$ cat config.mk
export PLATFORM = asap7
export DESIGN_NAME = wr_sync_supervisor
export DESIGN_NICKNAME = d
export VERILOG_FILES = /design/src/rtl/wr_sync_supervisor.sv
export SDC_FILE = /design/constraint.sdc
export NUM_CORES = 1
export LEC_CHECK = 0
export BUFFER_PORTS_ARGS = -buffer_cell BUFx4_ASAP7_75t_R
export CORE_MARGIN = 1.5
export CORE_UTILIZATION = 45
export CORNER = TC
export DETAILED_ROUTE_END_ITERATION = 10
export HOLD_SLACK_MARGIN = 6.0
export PLACE_DENSITY = 0.66
export RECOVER_POWER = 25
export SKIP_CTS_REPAIR_TIMING = 1
export SYNTH_ARGS = -nofsm -noshare
export SYNTH_HDL_FRONTEND = slang
export SYNTH_SLANG_ARGS = --single-unit
export TNS_END_PERCENT = 100
$ cat constraint.sdc
# times in ps, capacitances in fF
create_clock -name clk_sys_i -period 730 [get_ports clk_sys_i]
set_clock_uncertainty 5 [all_clocks]
set_input_delay 182.5 -clock clk_sys_i [delete_from_list [all_inputs] [get_ports clk_sys_i]]
set_output_delay 182.5 -clock clk_sys_i [all_outputs]
set_load 10 [all_outputs]
$ cat src/rtl/wr_sync_supervisor.sv
// wr_sync_supervisor: brings up a WR master/slave pair, measures slave-minus-master
// PPS skew in clk_sys_i cycles and declares lock/unlock with hysteresis.
module wr_sync_supervisor #(
    parameter int g_link_timeout = 125_000_000,
    parameter int g_pps_timeout  = 250_000_000,
    parameter int g_offset_width = 16,
    parameter int g_lock_thresh  = 2,
    parameter int g_lock_count   = 3,
    parameter int g_unlock_count = 2
) (
    input  logic                             clk_sys_i,
    input  logic                             rst_i,
    input  logic                             enable_i,
    input  logic                             link_up_m_i,
    input  logic                             link_up_s_i,
    input  logic                             pps_m_i,
    input  logic                             pps_s_i,
    output logic [2:0]                       state_o,
    output logic                             locked_o,
    output logic signed [g_offset_width-1:0] offset_o,
    output logic                             offset_valid_o,
    output logic                             miss_o,
    output logic                             fault_o,
    output logic [1:0]                       fault_code_o,
    output logic                             slave_rst_o
);
    localparam int W  = g_offset_width;
    localparam int CW = g_offset_width - 1;
    localparam logic [CW-1:0] MAX_C   = CW'(2**(W-1) - 1);
    localparam logic [W-1:0]  THRESH  = W'(g_lock_thresh);
    localparam logic [31:0]   LINK_TO = 32'(g_link_timeout - 1);
    localparam logic [31:0]   PPS_TO  = 32'(g_pps_timeout - 1);
    localparam logic [15:0]   LOCK_N  = 16'(g_lock_count);
    localparam logic [15:0]   ULOCK_N = 16'(g_unlock_count);

    typedef enum logic [2:0] {
        IDLE = 3'd0, WAIT_LINK = 3'd1, WAIT_PPS = 3'd2,
        TRACK = 3'd3, LOCKED = 3'd4, FAULT = 3'd5
    } state_t;

    state_t        state;
    logic          pps_m_d, pps_s_d;
    logic          e_m, e_s, active;
    logic          armed, first_m;
    logic [CW-1:0] cnt, n;
    logic [W-1:0]  mag, abs_off;
    logic          good;
    logic [31:0]   timer, timer_inc;
    logic [15:0]   good_cnt, bad_cnt, good_inc, bad_inc;

    assign state_o   = state;
    assign e_m       = pps_m_i & ~pps_m_d;
    assign e_s       = pps_s_i & ~pps_s_d;
    assign active    = (state == WAIT_PPS) || (state == TRACK) || (state == LOCKED);
    assign n         = cnt + 1'b1;
    assign mag       = {1'b0, n};
    assign abs_off   = offset_o[W-1] ? W'(-offset_o) : W'(offset_o);
    assign good      = !miss_o && (abs_off <= THRESH);
    assign timer_inc = (timer == 32'hFFFF_FFFF) ? timer : timer + 32'd1;
    assign good_inc  = (good_cnt == 16'hFFFF) ? good_cnt : good_cnt + 16'd1;
    assign bad_inc   = (bad_cnt == 16'hFFFF) ? bad_cnt : bad_cnt + 16'd1;

    // Skew meter: pair master/slave PPS edges and emit one registered sample per pair.
    always_ff @(posedge clk_sys_i) begin
        if (rst_i) begin
            pps_m_d        <= 1'b0;
            pps_s_d        <= 1'b0;
            armed          <= 1'b0;
            first_m        <= 1'b0;
            cnt            <= '0;
            offset_o       <= '0;
            offset_valid_o <= 1'b0;
            miss_o         <= 1'b0;
        end else begin
            pps_m_d        <= pps_m_i;
            pps_s_d        <= pps_s_i;
            offset_valid_o <= 1'b0;
            miss_o         <= 1'b0;
            if (!active) begin
                armed    <= 1'b0;
                cnt      <= '0;
                offset_o <= '0;
            end else if (!armed) begin
                if (e_m && e_s) begin
                    offset_o       <= '0;
                    offset_valid_o <= 1'b1;
                end else if (e_m || e_s) begin
                    armed   <= 1'b1;
                    first_m <= e_m;
                    cnt     <= '0;
                end
            end else if (first_m ? e_s : e_m) begin
                // partner edge closes the window; a simultaneous same-side edge is dropped
                offset_o       <= first_m ? mag : W'(-mag);
                offset_valid_o <= 1'b1;
                armed          <= 1'b0;
                cnt            <= '0;
            end else if (first_m ? e_m : e_s) begin
                cnt <= '0;
            end else if (n == MAX_C) begin
                offset_o       <= first_m ? mag : W'(-mag);
                offset_valid_o <= 1'b1;
                miss_o         <= 1'b1;
                armed          <= 1'b0;
                cnt            <= '0;
            end else begin
                cnt <= n;
            end
        end
    end

    // Supervisor FSM; locked_o/fault_o follow the next state so they align with state_o.
    always_ff @(posedge clk_sys_i) begin
        state_t nxt;
        if (rst_i) begin
            state        <= IDLE;
            timer        <= '0;
            good_cnt     <= '0;
            bad_cnt      <= '0;
            locked_o     <= 1'b0;
            fault_o      <= 1'b0;
            fault_code_o <= 2'd0;
            slave_rst_o  <= 1'b0;
        end else begin
            nxt = state;
            slave_rst_o <= 1'b0;
            if (!enable_i) begin
                nxt = IDLE;
                timer        <= '0;
                fault_code_o <= 2'd0;
            end else begin
                case (state)
                    IDLE: begin
                        nxt = WAIT_LINK;
                        timer <= '0;
                    end
                    WAIT_LINK: begin
                        if (link_up_m_i && link_up_s_i) begin
                            nxt = WAIT_PPS;
                            timer <= '0;
                        end else if (timer >= LINK_TO) begin
                            nxt = FAULT;
                            fault_code_o <= 2'd1;
                            slave_rst_o  <= 1'b1;
                        end else begin
                            timer <= timer_inc;
                        end
                    end
                    WAIT_PPS, TRACK, LOCKED: begin
                        if (!link_up_m_i || !link_up_s_i) begin
                            nxt = FAULT;
                            fault_code_o <= 2'd2;
                            slave_rst_o  <= 1'b1;
                        end else if (!e_m && timer >= PPS_TO) begin
                            nxt = FAULT;
                            fault_code_o <= 2'd3;
                            slave_rst_o  <= 1'b1;
                        end else begin
                            timer <= e_m ? 32'd0 : timer_inc;
                            if (offset_valid_o) begin
                                if (state == WAIT_PPS) begin
                                    nxt = TRACK;
                                    good_cnt <= good ? 16'd1 : 16'd0;
                                    bad_cnt  <= '0;
                                end else if (state == TRACK) begin
                                    if (good) begin
                                        good_cnt <= good_inc;
                                        if (good_inc >= LOCK_N) begin
                                            nxt = LOCKED;
                                            bad_cnt <= '0;
                                        end
                                    end else begin
                                        good_cnt <= '0;
                                    end
                                end else begin
                                    if (!good) begin
                                        bad_cnt <= bad_inc;
                                        if (bad_inc >= ULOCK_N) begin
                                            nxt = TRACK;
                                            good_cnt <= '0;
                                        end
                                    end else begin
                                        bad_cnt <= '0;
                                    end
                                end
                            end
                        end
                    end
                    default: ;
                endcase
            end
            state    <= nxt;
            locked_o <= (nxt == LOCKED);
            fault_o  <= (nxt == FAULT);
        end
    end
endmodule
### Yosys cells after proc, flatten, opt, wreduce, memory -nomap -nowiden

Cells that the tools add are included.

| cells by class | value |
|---|---|
| add/sub/neg operators | 6 |
| multiply operators | 0 |
| div/mod/pow operators | 0 |
| magnitude comparators | 5 |
| equality and inequality tests | 22 |
| shift operators | 0 |
| muxes and demuxes | 70 |
| bitwise gates (word level) | 10 |
| reductions and logical operators | 29 |

Operator list:

| kind | number |
|---|---|
| 16-bit 2-to-1 mux | 19 |
| 32-bit 2-to-1 mux | 6 |
| 32-bit case mux with 3 select lines | 1 |
| 15-bit 2-to-1 mux | 6 |
| 3-bit 2-to-1 mux | 13 |
| 16-bit by 1-bit adder with 16-bit output (second input constant) | 2 |
| 32-bit by 1-bit adder with 32-bit output (second input constant) | 1 |
| 16-bit equality test (second input constant) | 2 |
| 32-bit equality test (second input constant) | 1 |
| 16-bit by 2-bit >= comparator with 1-bit output (second input constant) | 2 |
| 32-bit by 27-bit >= comparator with 1-bit output (second input constant) | 1 |
| 32-bit by 28-bit >= comparator with 1-bit output (second input constant) | 1 |
| 1-bit 2-to-1 mux | 18 |
| 16-bit by 2-bit <= comparator with 1-bit output (second input constant) | 1 |
| 15-bit negator with 16-bit output | 1 |
| 16-bit negator | 1 |
| 15-bit by 1-bit adder with 15-bit output (second input constant) | 1 |
| 15-bit equality test (second input constant) | 1 |
| 7-bit AND reduction | 2 |
| 3-bit inequality test (second input constant) | 4 |
| 4-bit AND reduction | 3 |
| 2-bit inequality test (second input constant) | 5 |
| 3-bit equality test (second input constant) | 3 |
| 3-bit case mux with 3 select lines | 1 |
| other kinds (20) | 46 |

| storage, ports and cells | value |
|---|---|
| register bits after elaboration | 109 |
| bits in latches | 0 |
| memory bits (writable) | 0 |
| memory bits (read-only) | 0 |
| input bits | 7 |
| memories kept | 0 |

### Depth between registers and ports, before layout

Gate-level depths: netlist (run 1).

| logic depth | value |
|---|---|
| word-level depth | 14 |
| mapped depth | 12 |

### Worst setup path after synthesis (run 1)

Ideal clock, no wire load.

| timing | value |
|---|---|
| path type | input to register |
| from | in link_up_s_i |
| to | reg timer[25] |
| setup time | 17.2 ps |
| arrival | 500.3 ps |
| data required time | 707.8 ps |
| slack | 207.4 ps |
| cell stages on the path | 9 |
| cell sequence | AND4x1 AND4x1 INVx1 OA31x2 AO221x1 OR3x1 OR5x1 XOR2x2 AND2x2 |

| on the way | value |
|---|---|
| word-level cells in the longest chain between the ends | 4 |

Ends and longest elaborated chain:

| item | line | source |
|---|---|---|
| from (decl) | 15 | `input logic link_up_s_i,` |
| 1-bit logical NOT | 150 | `if (!link_up_m_i \|\| !link_up_s_i) begin` |
| 1-bit logical OR | 150 |  |
| 2-bit inequality test (no line) | -- |  |
| 4-bit AND reduction (no line) | -- |  |
| to (signal assigned) | 146 | `timer <= timer_inc;` |
| to (signal assigned) | 159 | `timer <= e_m ? 32'd0 : timer_inc;` |
| to (decl) | 48 | `logic [31:0] timer, timer_inc;` |

Several ways; a longest one is shown, not always the timed one.
A chain may end at the register's enable or synchronous reset.

### Worst setup path in the final report (run 1)

| timing | value |
|---|---|
| from | reg bad_cnt[1] |
| to | reg good_cnt[4] |

| on the way | value |
|---|---|
| word-level cells in the longest chain between the ends | 5 |

Ends and longest elaborated chain:

| item | line | source |
|---|---|---|
| from (decl) | 49 | `logic [15:0] good_cnt, bad_cnt, good_inc, bad_inc;` |
| from (signal assigned) | 177 | `bad_cnt <= bad_inc;` |
| 16-bit by 1-bit adder with 16-bit output or 16-bit equality test (tied branches) | 61 | `assign bad_inc = (bad_cnt == 16'hFFFF) ? bad_cnt : bad_cnt + 16'd1;` |
| 16-bit 2-to-1 mux (*) | 61 |  |
| 16-bit by 2-bit >= comparator with 1-bit output (*) | 178 | `if (bad_inc >= ULOCK_N) begin` |
| 3-bit nonzero test (no line) (*) | -- |  |
| 7-bit AND reduction (no line) (*) | -- |  |
| to (signal assigned) | 163 | `good_cnt <= good ? 16'd1 : 16'd0;` |
| to (signal assigned) | 167 | `good_cnt <= good_inc;` |
| to (decl) | 49 |  |

Every way passes the cells marked *; elsewhere a longest branch is shown, timed or not.

==> impl_metrics.toml, run 1 <==
[grt]
grt_pass1_vias = 6365
gr-total-overflow = 0
grt_usage_pct = 7.02
grt_pass1_wl_um = 3060
grt_max_degree = 34

[synthesis]
netlist.area_leader.share_pct = 31.3
synth.area.top_cells = "DFFHQNx1, OA21x2, OR3x1"
seq_area_frac_synth_pct = 31.3
yosysTopAreaCell = "DFFHQNx1"
syn_inst = 830
yosysUniqueCellTypes = 37
ys_warn_count = 1
avgSynthCellArea_um2 = 0.123
synth_nets = 837
synth_area_um2 = 102
synth_seq_cells = 109

[floorplan]
floorplan.initialDensity_pct = 45.6
die-area_um2 = 325
die_w_um = 18.0
rows = 55
core_um2 = 223
die_h_um = 18.0
io_pins = 33

[place]
placed_area_um2 = 105
place_congestion = 0.551
dpl_worst_slack_ps = 164
port_buffers = 32
dpl.hpwl_um = 1370

[final_layout]
final_common_cell = "DFFHQNx1"
n_antenna_cell = 0
syn2layout_area_growth_pct = 5.62
nNetsFinal = 838
postLayoutCoreUtil_pct = 48.2
nFillCells = 1190
finalInstanceArea_um2 = 107
drive_above_1_share_pct = 28.7
final_cell_mix = "DFFHQNx1, INVx1, OR3x1"

[clock_tree]
numCtsBuffers = 9
insertion_delay_ps = 75
clk_path_buf_depth = 2
cts.clk_slew.worst_paths_ps = 42
cts_root_buf = "BUFx4"
htree_levels = 3
clock-sinks = 109
cts_tree = "done"

[pwr]
p_leak_nw = 101
cellPowerDensity_nw_per_um2 = 2850
peakVddDrop_uv = 1210

[worst_setup_path]
r2r_start = "bad_cnt[1]"
reg2reg_depth = 9
critPathKind = "reg -> reg"
crit_required_ps = 785
cp.arrival_ps = 605
slowest_stage = "OR4x1"
cp_common_cell = "OR3x1"
cp-end-kind = "flip-flop"
cp_max_fo = 17
slowest_delay_ps = 85
path_cells = "OR4x1 -> OR5x1 -> OR3x1 -> AND4x1 -> AO32x1 -> AO21x1 -> OA21x2 -> OR3x1 -> INVx1"
startpoint_type = "flip-flop"
worstReg2RegEnd = "good_cnt[4]"
reg2reg_slack_ps = 180

[sta]
relSlewSlack_pct = 50.1
setup_viol = 0
finalMaxSlewViolations = 0
fin_ws_ps = 180
finalSetupTns_ps = 0
worst_slew_pin_slew_ps = 160
hold_ws_ps = 51.1
timing.final.hold_violations = 0
rsz0062_at_grt = "no"
period_needed_ps = 550
fmax_ghz = 1.82
fin_crit_sh_pct = 75.4

[detailed_routing]
wl_m4_um = 103
route.m3.wl_um = 947
drc = 0
final_antenna_net_count = 0
wirelength_um = 1910
avgViaCountPerCell = 7.54
wl_per_cell_um = 2.02
drt-m2-wl_um = 829
drtPass1Iterations = 4
drt_iter0_markers = 126
vias = 7134

[run_status]
status = "finished, final reports clean"

[min_path]
hp-start = "timer[30]"
min_path_cells = 1
hold_class = "reg -> reg"
hold_path_end = "timer[30]"

[flow_run]
drv_cap = 0
-- kinds of logic after synthesis --
| logic type | count (synthesis) | synth area share, % |
|---|---|---|
| buffers and inverters | 111 | 6.37 |
| xor gates and xnor gates | 29 | 4.60 |
| DFF | 109 | 31.3 |
| AOI/OAI and AO/OA | 217 | 24.4 |
| and+or+nand+nor | 364 | 33.3 |
-- final cells by class --
type                    count  area [µm²]  area share [%]
clock buffers               9       0.919           0.855
clock inverters             7        2.42            2.25
inverters                  69        3.02            2.81
multi-input cells         610        63.4            59.1
flip-flops and latches    109        31.8            29.6
well taps                 110        3.21            2.99
repair buffers             32        2.62            2.44
-- stage by stage --
stage,instances,total power [W]
after floorplan,830,0.000201
after global placement,930,0.000204
after detailed placement,930,0.000204
after CTS,946,0.000307
after global routing,946,0.000313
final,946,0.000306
-- cell usage after synthesis --
cell type,count
AND5x1,1
OA211x2,24
XNOR2x2,21
AO22x1,2
NOR3x1,8
AOI21x1,25
OR4x1,29
OA31x2,6
OR3x1,64
DFFHQNx1,109
OAI21x1,30
NAND2x1,48
AOI22x1,2
BUFx2,32
OR2x2,26
AND2x2,36
AND3x1,46
AO32x1,5
XNOR2x1,2
INVx1,68
OAI22x1,3
AOI221x1,1
AO21x2,2
AOI211x1,7
AND3x2,12
XOR2x2,6
NOR2x1,60
NAND3x1,2
AO31x2,3
AO221x1,4
BUFx6f,4
AND4x1,16
AO21x1,47
OR5x1,16
INVx2,1
OA21x2,56
BUFx3,6
-- sequential cells by signal (all words and copies together), names as in the netlist --
| name | count |
|---|---|
| state_o | 3 |
| miss_o | 1 |
| slave_rst_o | 1 |
| offset_valid_o | 1 |
| cnt | 15 |
| pps_s_d | 1 |
| offset_o | 16 |
| locked_o | 1 |
| fault_o | 1 |
| pps_m_d | 1 |
| fault_code_o | 2 |
| first_m | 1 |
| bad_cnt | 16 |
| timer | 32 |
| good_cnt | 16 |
| armed | 1 |
-- critical path: cells and delay by family (launching register included) --
| family | cells | cell delay (ps) |
|---|---|---|
| AND/OR/NAND/NOR | 5 | 291 |
| buffers and inverters | 1 | 9 |
| AO/OA/AOI/OAI | 3 | 153 |
| flip-flops | 1 | 74 |
-- power breakdown --
part           internal, W  switching (W)
sequential        0.000175    0.000000595
combinational   0.00000813      0.0000112
clock            0.0000331      0.0000773
-- worst max path at each step --
| stage | cells after the start | slack (ps) | start | end |
|---|---|---|---|---|
| after floorplan | 9 | 207 | link_up_s_i | timer[25] |
| after global placement | 10 | 168 | link_up_s_i | timer[25] |
| after detailed placement | 10 | 164 | link_up_s_i | timer[25] |
| after CTS | 9 | 184 | bad_cnt[1] | good_cnt[14] |
| after global routing | 9 | 162 | bad_cnt[1] | good_cnt[1] |
| final | 9 | 180 | bad_cnt[1] | good_cnt[4] |
-- per-layer routing --
| metal | vias up | track usage (%) | share of wire [%] |
|---|---|---|---|
| M1 | 2939 | - | - |
| M2 | 3877 | 17.1 | 43 |
| M3 | 275 | 14.0 | 50 |
| M4 | 43 | 1.74 | 5.4 |
| M5 | 0 | 1.22 | 1.7 |
| M6 | 0 | 0 | 0 |
| M7 | - | 0 | 0 |
(Power assumes the default switching activity.)
==> inputs of run 2 (changes only) <==
ABC_AREA = 1   (was unset)
PLACE_DENSITY = 0.68   (was 0.66)
clock period = 500 ps   (was 730 ps; I/O delays follow)
==> impl_metrics.toml, run 2 <==
[run_status]
status = "finished, final reports clean"

[min_path]
hp-start = "timer[28]"
min_path_cells = 2
hold_class = "reg -> reg"
hold_path_end = "timer[28]"

[detailed_routing]
final_antenna_net_count = 0
vias = 9025
wirelength_um = 2360
drtPass1Iterations = 4
drt_iter0_markers = 164
drc = 0
avgViaCountPerCell = 7.12
wl_per_cell_um = 1.86

[final_layout]
n_antenna_cell = 0
syn2layout_area_growth_pct = 4.69
finalInstanceArea_um2 = 135
final_cell_mix = "INVx1, NAND2x1, NOR2x1"
nFillCells = 1510
largest_reg_flops = 32
final_common_cell = "INVx1"
drive_above_1_share_pct = 19.0
regMostFlops = "timer"
nNetsFinal = 1145
postLayoutCoreUtil_pct = 47.8

[sta]
setup_viol = 0
fmax_ghz = 2.14
timing.final.hold_violations = 0
period_needed_ps = 468
finalSetupTns_ps = 0
fin_crit_sh_pct = 93.6
fin_ws_ps = 32.0
finalMaxSlewViolations = 0
worst_slew_pin_slew_ps = 195
rsz0062_at_grt = "no"
relSlewSlack_pct = 38.9

[synthesis]
yosysMostFrequentCell = "INVx1"
avgSynthCellArea_um2 = 0.115
async_flop_share_pct = 0
synth_commonest_cells = "INVx1, NAND2x1, NOR2x1"
ys_warn_count = 1
seq_area_frac_synth_pct = 24.6
netlist.area_leader.share_pct = 24.6
synth.area.top_cells = "DFFHQNx1, AOI21x1, OAI21x1"
yosysTopAreaCell = "DFFHQNx1"
synth_nets = 1133
synth_seq_cells = 109
synth_area_um2 = 129
syn_inst = 1126
yosysUniqueCellTypes = 37
synth-main-ff-cell = "DFFHQNx1"

[grt]
gr-total-overflow = 0
grt_pass1_wl_um = 3880
grt_max_degree = 32
grt_pass1_vias = 8316
grt_usage_pct = 7.33

[worst_setup_path]
reg2reg_depth = 14
worstReg2RegEnd = "good_cnt[3]"
path_cells = "NAND2x2 -> NOR2x1 -> NAND2x1 -> OR3x1 -> NAND2x1 -> AND2x2 -> XOR2x1 -> NOR3x1 -> NAND2x2 -> INVx1 -> NAND2x1 -> NOR2x1 -> NAND2x1 -> AOI21x1"
crit_family = "simple AND/OR/NAND/NOR gates"
cp.arrival_ps = 529
critPathKind = "reg -> reg"
cp_max_fo = 8
r2r_start = "offset_o[1]"
reg2reg_slack_ps = 32
cp_common_cell = "NAND2x1"
slowest_stage = "DFFHQNx1"
startpoint_type = "flip-flop"
slowest_delay_ps = 80
crit_buf_inv = 1
cp-end-kind = "flip-flop"
crit_required_ps = 561
crit_start = "offset_o[1]"

[floorplan]
floorplan.initialDensity_pct = 45.7
die-area_um2 = 398
die_w_um = 19.9
rows = 62
die_h_um = 19.9
io_pins = 33
core_um2 = 283

[pwr]
peakVddDrop_uv = 1720
cellPowerDensity_nw_per_um2 = 3190
p_leak_nw = 126

[place]
port_buffers = 32
dpl.hpwl_um = 1760
dpl_worst_slack_ps = 41.3
place_congestion = 0.536
placed_area_um2 = 134

[clock_tree]
insertion_delay_ps = 73
cts.clk_slew.worst_paths_ps = 38
clk_path_buf_depth = 2
clock-sinks = 109
htree_levels = 3
cts_tree = "done"
numCtsBuffers = 9
cts_root_buf = "BUFx4"

[flow_run]
drv_cap = 0
-- run 2: through the flow --
step / instances / hold slack [ps] / total power, W
3_5_place_dp: 1251 / 62.6 / 0.000294
2_1_floorplan: 1126 / 59.6 / 0.000290
3_3_place_gp: 1251 / 62.2 / 0.000294
4_1_cts: 1267 / 61.6 / 0.000436
6_report: 1267 / 61.5 / 0.000432
5_1_grt: 1267 / 63.5 / 0.000443
-- run 2: layout make-up --
class	count	area (µm²)	area share (%)
Timing Repair Buffer	48	3.99	2.95
Clock inverter	7	1.44	1.07
Sequential cell	109	31.8	23.5
Multi-Input combinational cell	815	86.7	64.1
Tap cell	124	3.62	2.67
Clock buffer	9	0.919	0.679
Inverter	155	6.85	5.06
-- run 2: metal layers --
metal  routed length (µm)  GRT usage, %  up-vias
M3                   1170          14.9      325
M7                      0             0        -
M5                     50          1.36        0
M4                    135          1.46       38
M6                      0             0        0
M2                   1010          17.8     4917
M1                      -             -     3745
-- run 2: worst max-delay path by stage --
stage	to	cells after the start	slack, ps
3_5_place_dp	offset_o[5]	12	41
4_1_cts	offset_o[14]	12	32
2_1_floorplan	bad_cnt[12]	10	55
3_3_place_gp	good_cnt[3]	14	44
6_report	good_cnt[3]	14	32
5_1_grt	offset_o[14]	12	13
-- run 2: cell families (layout without fill, tap and decap cells) --
| logic type | after synthesis | in the layout | synth area share [%] |
|---|---|---|---|
| AND/OR/NAND/NOR | 449 | 449 | 33.6 |
| AO/OA/AOI/OAI | 315 | 315 | 27.2 |
| buffers and inverters | 202 | 219 | 8.32 |
| flip-flops | 109 | 109 | 24.6 |
| XOR/XNOR | 51 | 51 | 6.35 |
-- run 2: tightest hold or removal path, delay by kind of cell (launching register included) --
kind	cells	cell delay, ps
flops	1	59
simple gates	1	17
buf+inv	1	12
-- run 2: power breakdown --
part | internal [W] | switching, W
clock network | 0.0000447 | 0.000106
registers | 0.000256 | 0.000000463
logic | 0.00000623 | 0.0000186
==> inputs of run 3 (changes only) <==
ABC_AREA = unset   (was 1)
CAP_MARGIN = 20   (was unset)
PLACE_DENSITY = 0.69   (was 0.68)
==> impl_metrics.toml, run 3 (same netlist as run 1, synthesis figures left out) <==
[run_status]
status = "finished, final reports clean"

[worst_setup_path]
cp.arrival_ps = 513
startpoint_type = "flip-flop"
crit_required_ps = 551
reg2reg_slack_ps = 38
r2r_start = "bad_cnt[1]"
reg2reg_depth = 10
cp_max_fo = 17
worstReg2RegEnd = "good_cnt[1]"
cp-end-kind = "flip-flop"
critPathKind = "reg -> reg"

[grt]
grt_usage_pct = 7.06
grt_pass1_vias = 6633
grt_max_degree = 33
gr-total-overflow = 0
grt_pass1_wl_um = 3110

[detailed_routing]
avgViaCountPerCell = 7.53
drt_iter0_markers = 223
final_antenna_net_count = 0
wl_per_cell_um = 1.95
wirelength_um = 1900
drtPass1Iterations = 4
vias = 7334
drc = 0

[sta]
worst_slew_pin_slew_ps = 138
period_needed_ps = 462
finalMaxSlewViolations = 0
fmax_ghz = 2.16
setup_viol = 0
finalSetupTns_ps = 0
timing.final.hold_violations = 0
fin_crit_sh_pct = 92.4
relSlewSlack_pct = 56.8
rsz0062_at_grt = "no"

[min_path]
hold_path_end = "timer[31]"
min_path_cells = 1
hp-start = "timer[31]"
hold_class = "reg -> reg"

[pwr]
peakVddDrop_uv = 1790
p_leak_nw = 107
cellPowerDensity_nw_per_um2 = 4010
p_total_w = 0.000439

[floorplan]
floorplan.initialDensity_pct = 45.6
die_w_um = 18.0
rows = 55
die-area_um2 = 325
io_pins = 33
die_h_um = 18.0
core_um2 = 223

[final_layout]
final_common_cell = "DFFHQNx1"
drive_above_1_share_pct = 31.0
nNetsFinal = 866
syn2layout_area_growth_pct = 7.57
largest_reg_flops = 32
regMostFlops = "timer"
final_cell_mix = "DFFHQNx1, INVx1, OR3x1"
n_antenna_cell = 0

[place]
place_congestion = 0.563
dpl.hpwl_um = 1410
port_buffers = 32

[clock_tree]
htree_levels = 3
cts_root_buf = "BUFx4"
numCtsBuffers = 9
cts_tree = "done"
clk_path_buf_depth = 2
insertion_delay_ps = 75
clock-sinks = 109
cts.clk_slew.worst_paths_ps = 38

[flow_run]
drv_cap = 0
==> run 3: layout make-up <==
type	instances	area (µm²)
fillers	1228	114
multi-input cells	610	63.4
flip-flops and latches	109	31.8
repair buffers	60	5.13
well taps	110	3.21
inverters	69	3.02
clock inverters	7	1.90
clock buffers	9	0.919
==> run 3: per-layer routing <==
| metal | GRT usage, % | wire length (µm) |
|---|---|---|
| M2 | 17.0 | 814 |
| M7 | 0 | 0 |
| M6 | 0 | 0 |
| M5 | 0.928 | 25 |
| M4 | 1.84 | 122 |
| M3 | 14.4 | 942 |
==> run 3: worst max-delay path by stage <==
stage | start | to | slack [ps] | cells after the start
after global placement | link_up_s_i | timer[25] | 18 | 10
after floorplan | link_up_s_i | timer[25] | 35 | 9
final | bad_cnt[1] | good_cnt[1] | 38 | 10
after CTS | bad_cnt[1] | good_cnt[1] | 43 | 10
after global routing | bad_cnt[1] | good_cnt[1] | 26 | 10
after detailed placement | link_up_s_i | timer[25] | 15 | 10
==> run 3: worst max-delay path, cell delays in order, from the launching register on <==
cell and delay, ps:
DFFHQNx1 74, OR4x1 69, OR5x1 65, OR3x1 37
AND4x1 22, AO32x1 40, AO21x1 26, BUFx3 31
OR4x1 42, OA21x2 20, NOR2x1 10
==> run 3: stage by stage <==
stage / cell area (µm²) / worst slack (ps) / util (%) / hold slack, ps / instances
after global placement: 107 / 17.7 / 48.1 / 51.2 / 958
after floorplan: 102 / 34.9 / - / 49.5 / 830
after CTS: 110 / 43.2 / 49.4 / 50.8 / 974
after detailed placement: 107 / 15.0 / 48.1 / 51.5 / 958
final: 109 / 38.0 / 49.1 / 51.6 / 974
after global routing: 109 / 26.2 / 49.1 / 53.1 / 974
==> run 3: power by group <==
| part | total [W] | switching, W | internal, W | leakage (nW) |
|---|---|---|---|---|
| clock | 0.000153 | 0.000107 | 0.0000458 | 2.38 |
| sequential | 0.000257 | 0.000000740 | 0.000256 | 23.8 |
| combinational | 0.0000295 | 0.0000166 | 0.0000127 | 80.3 |
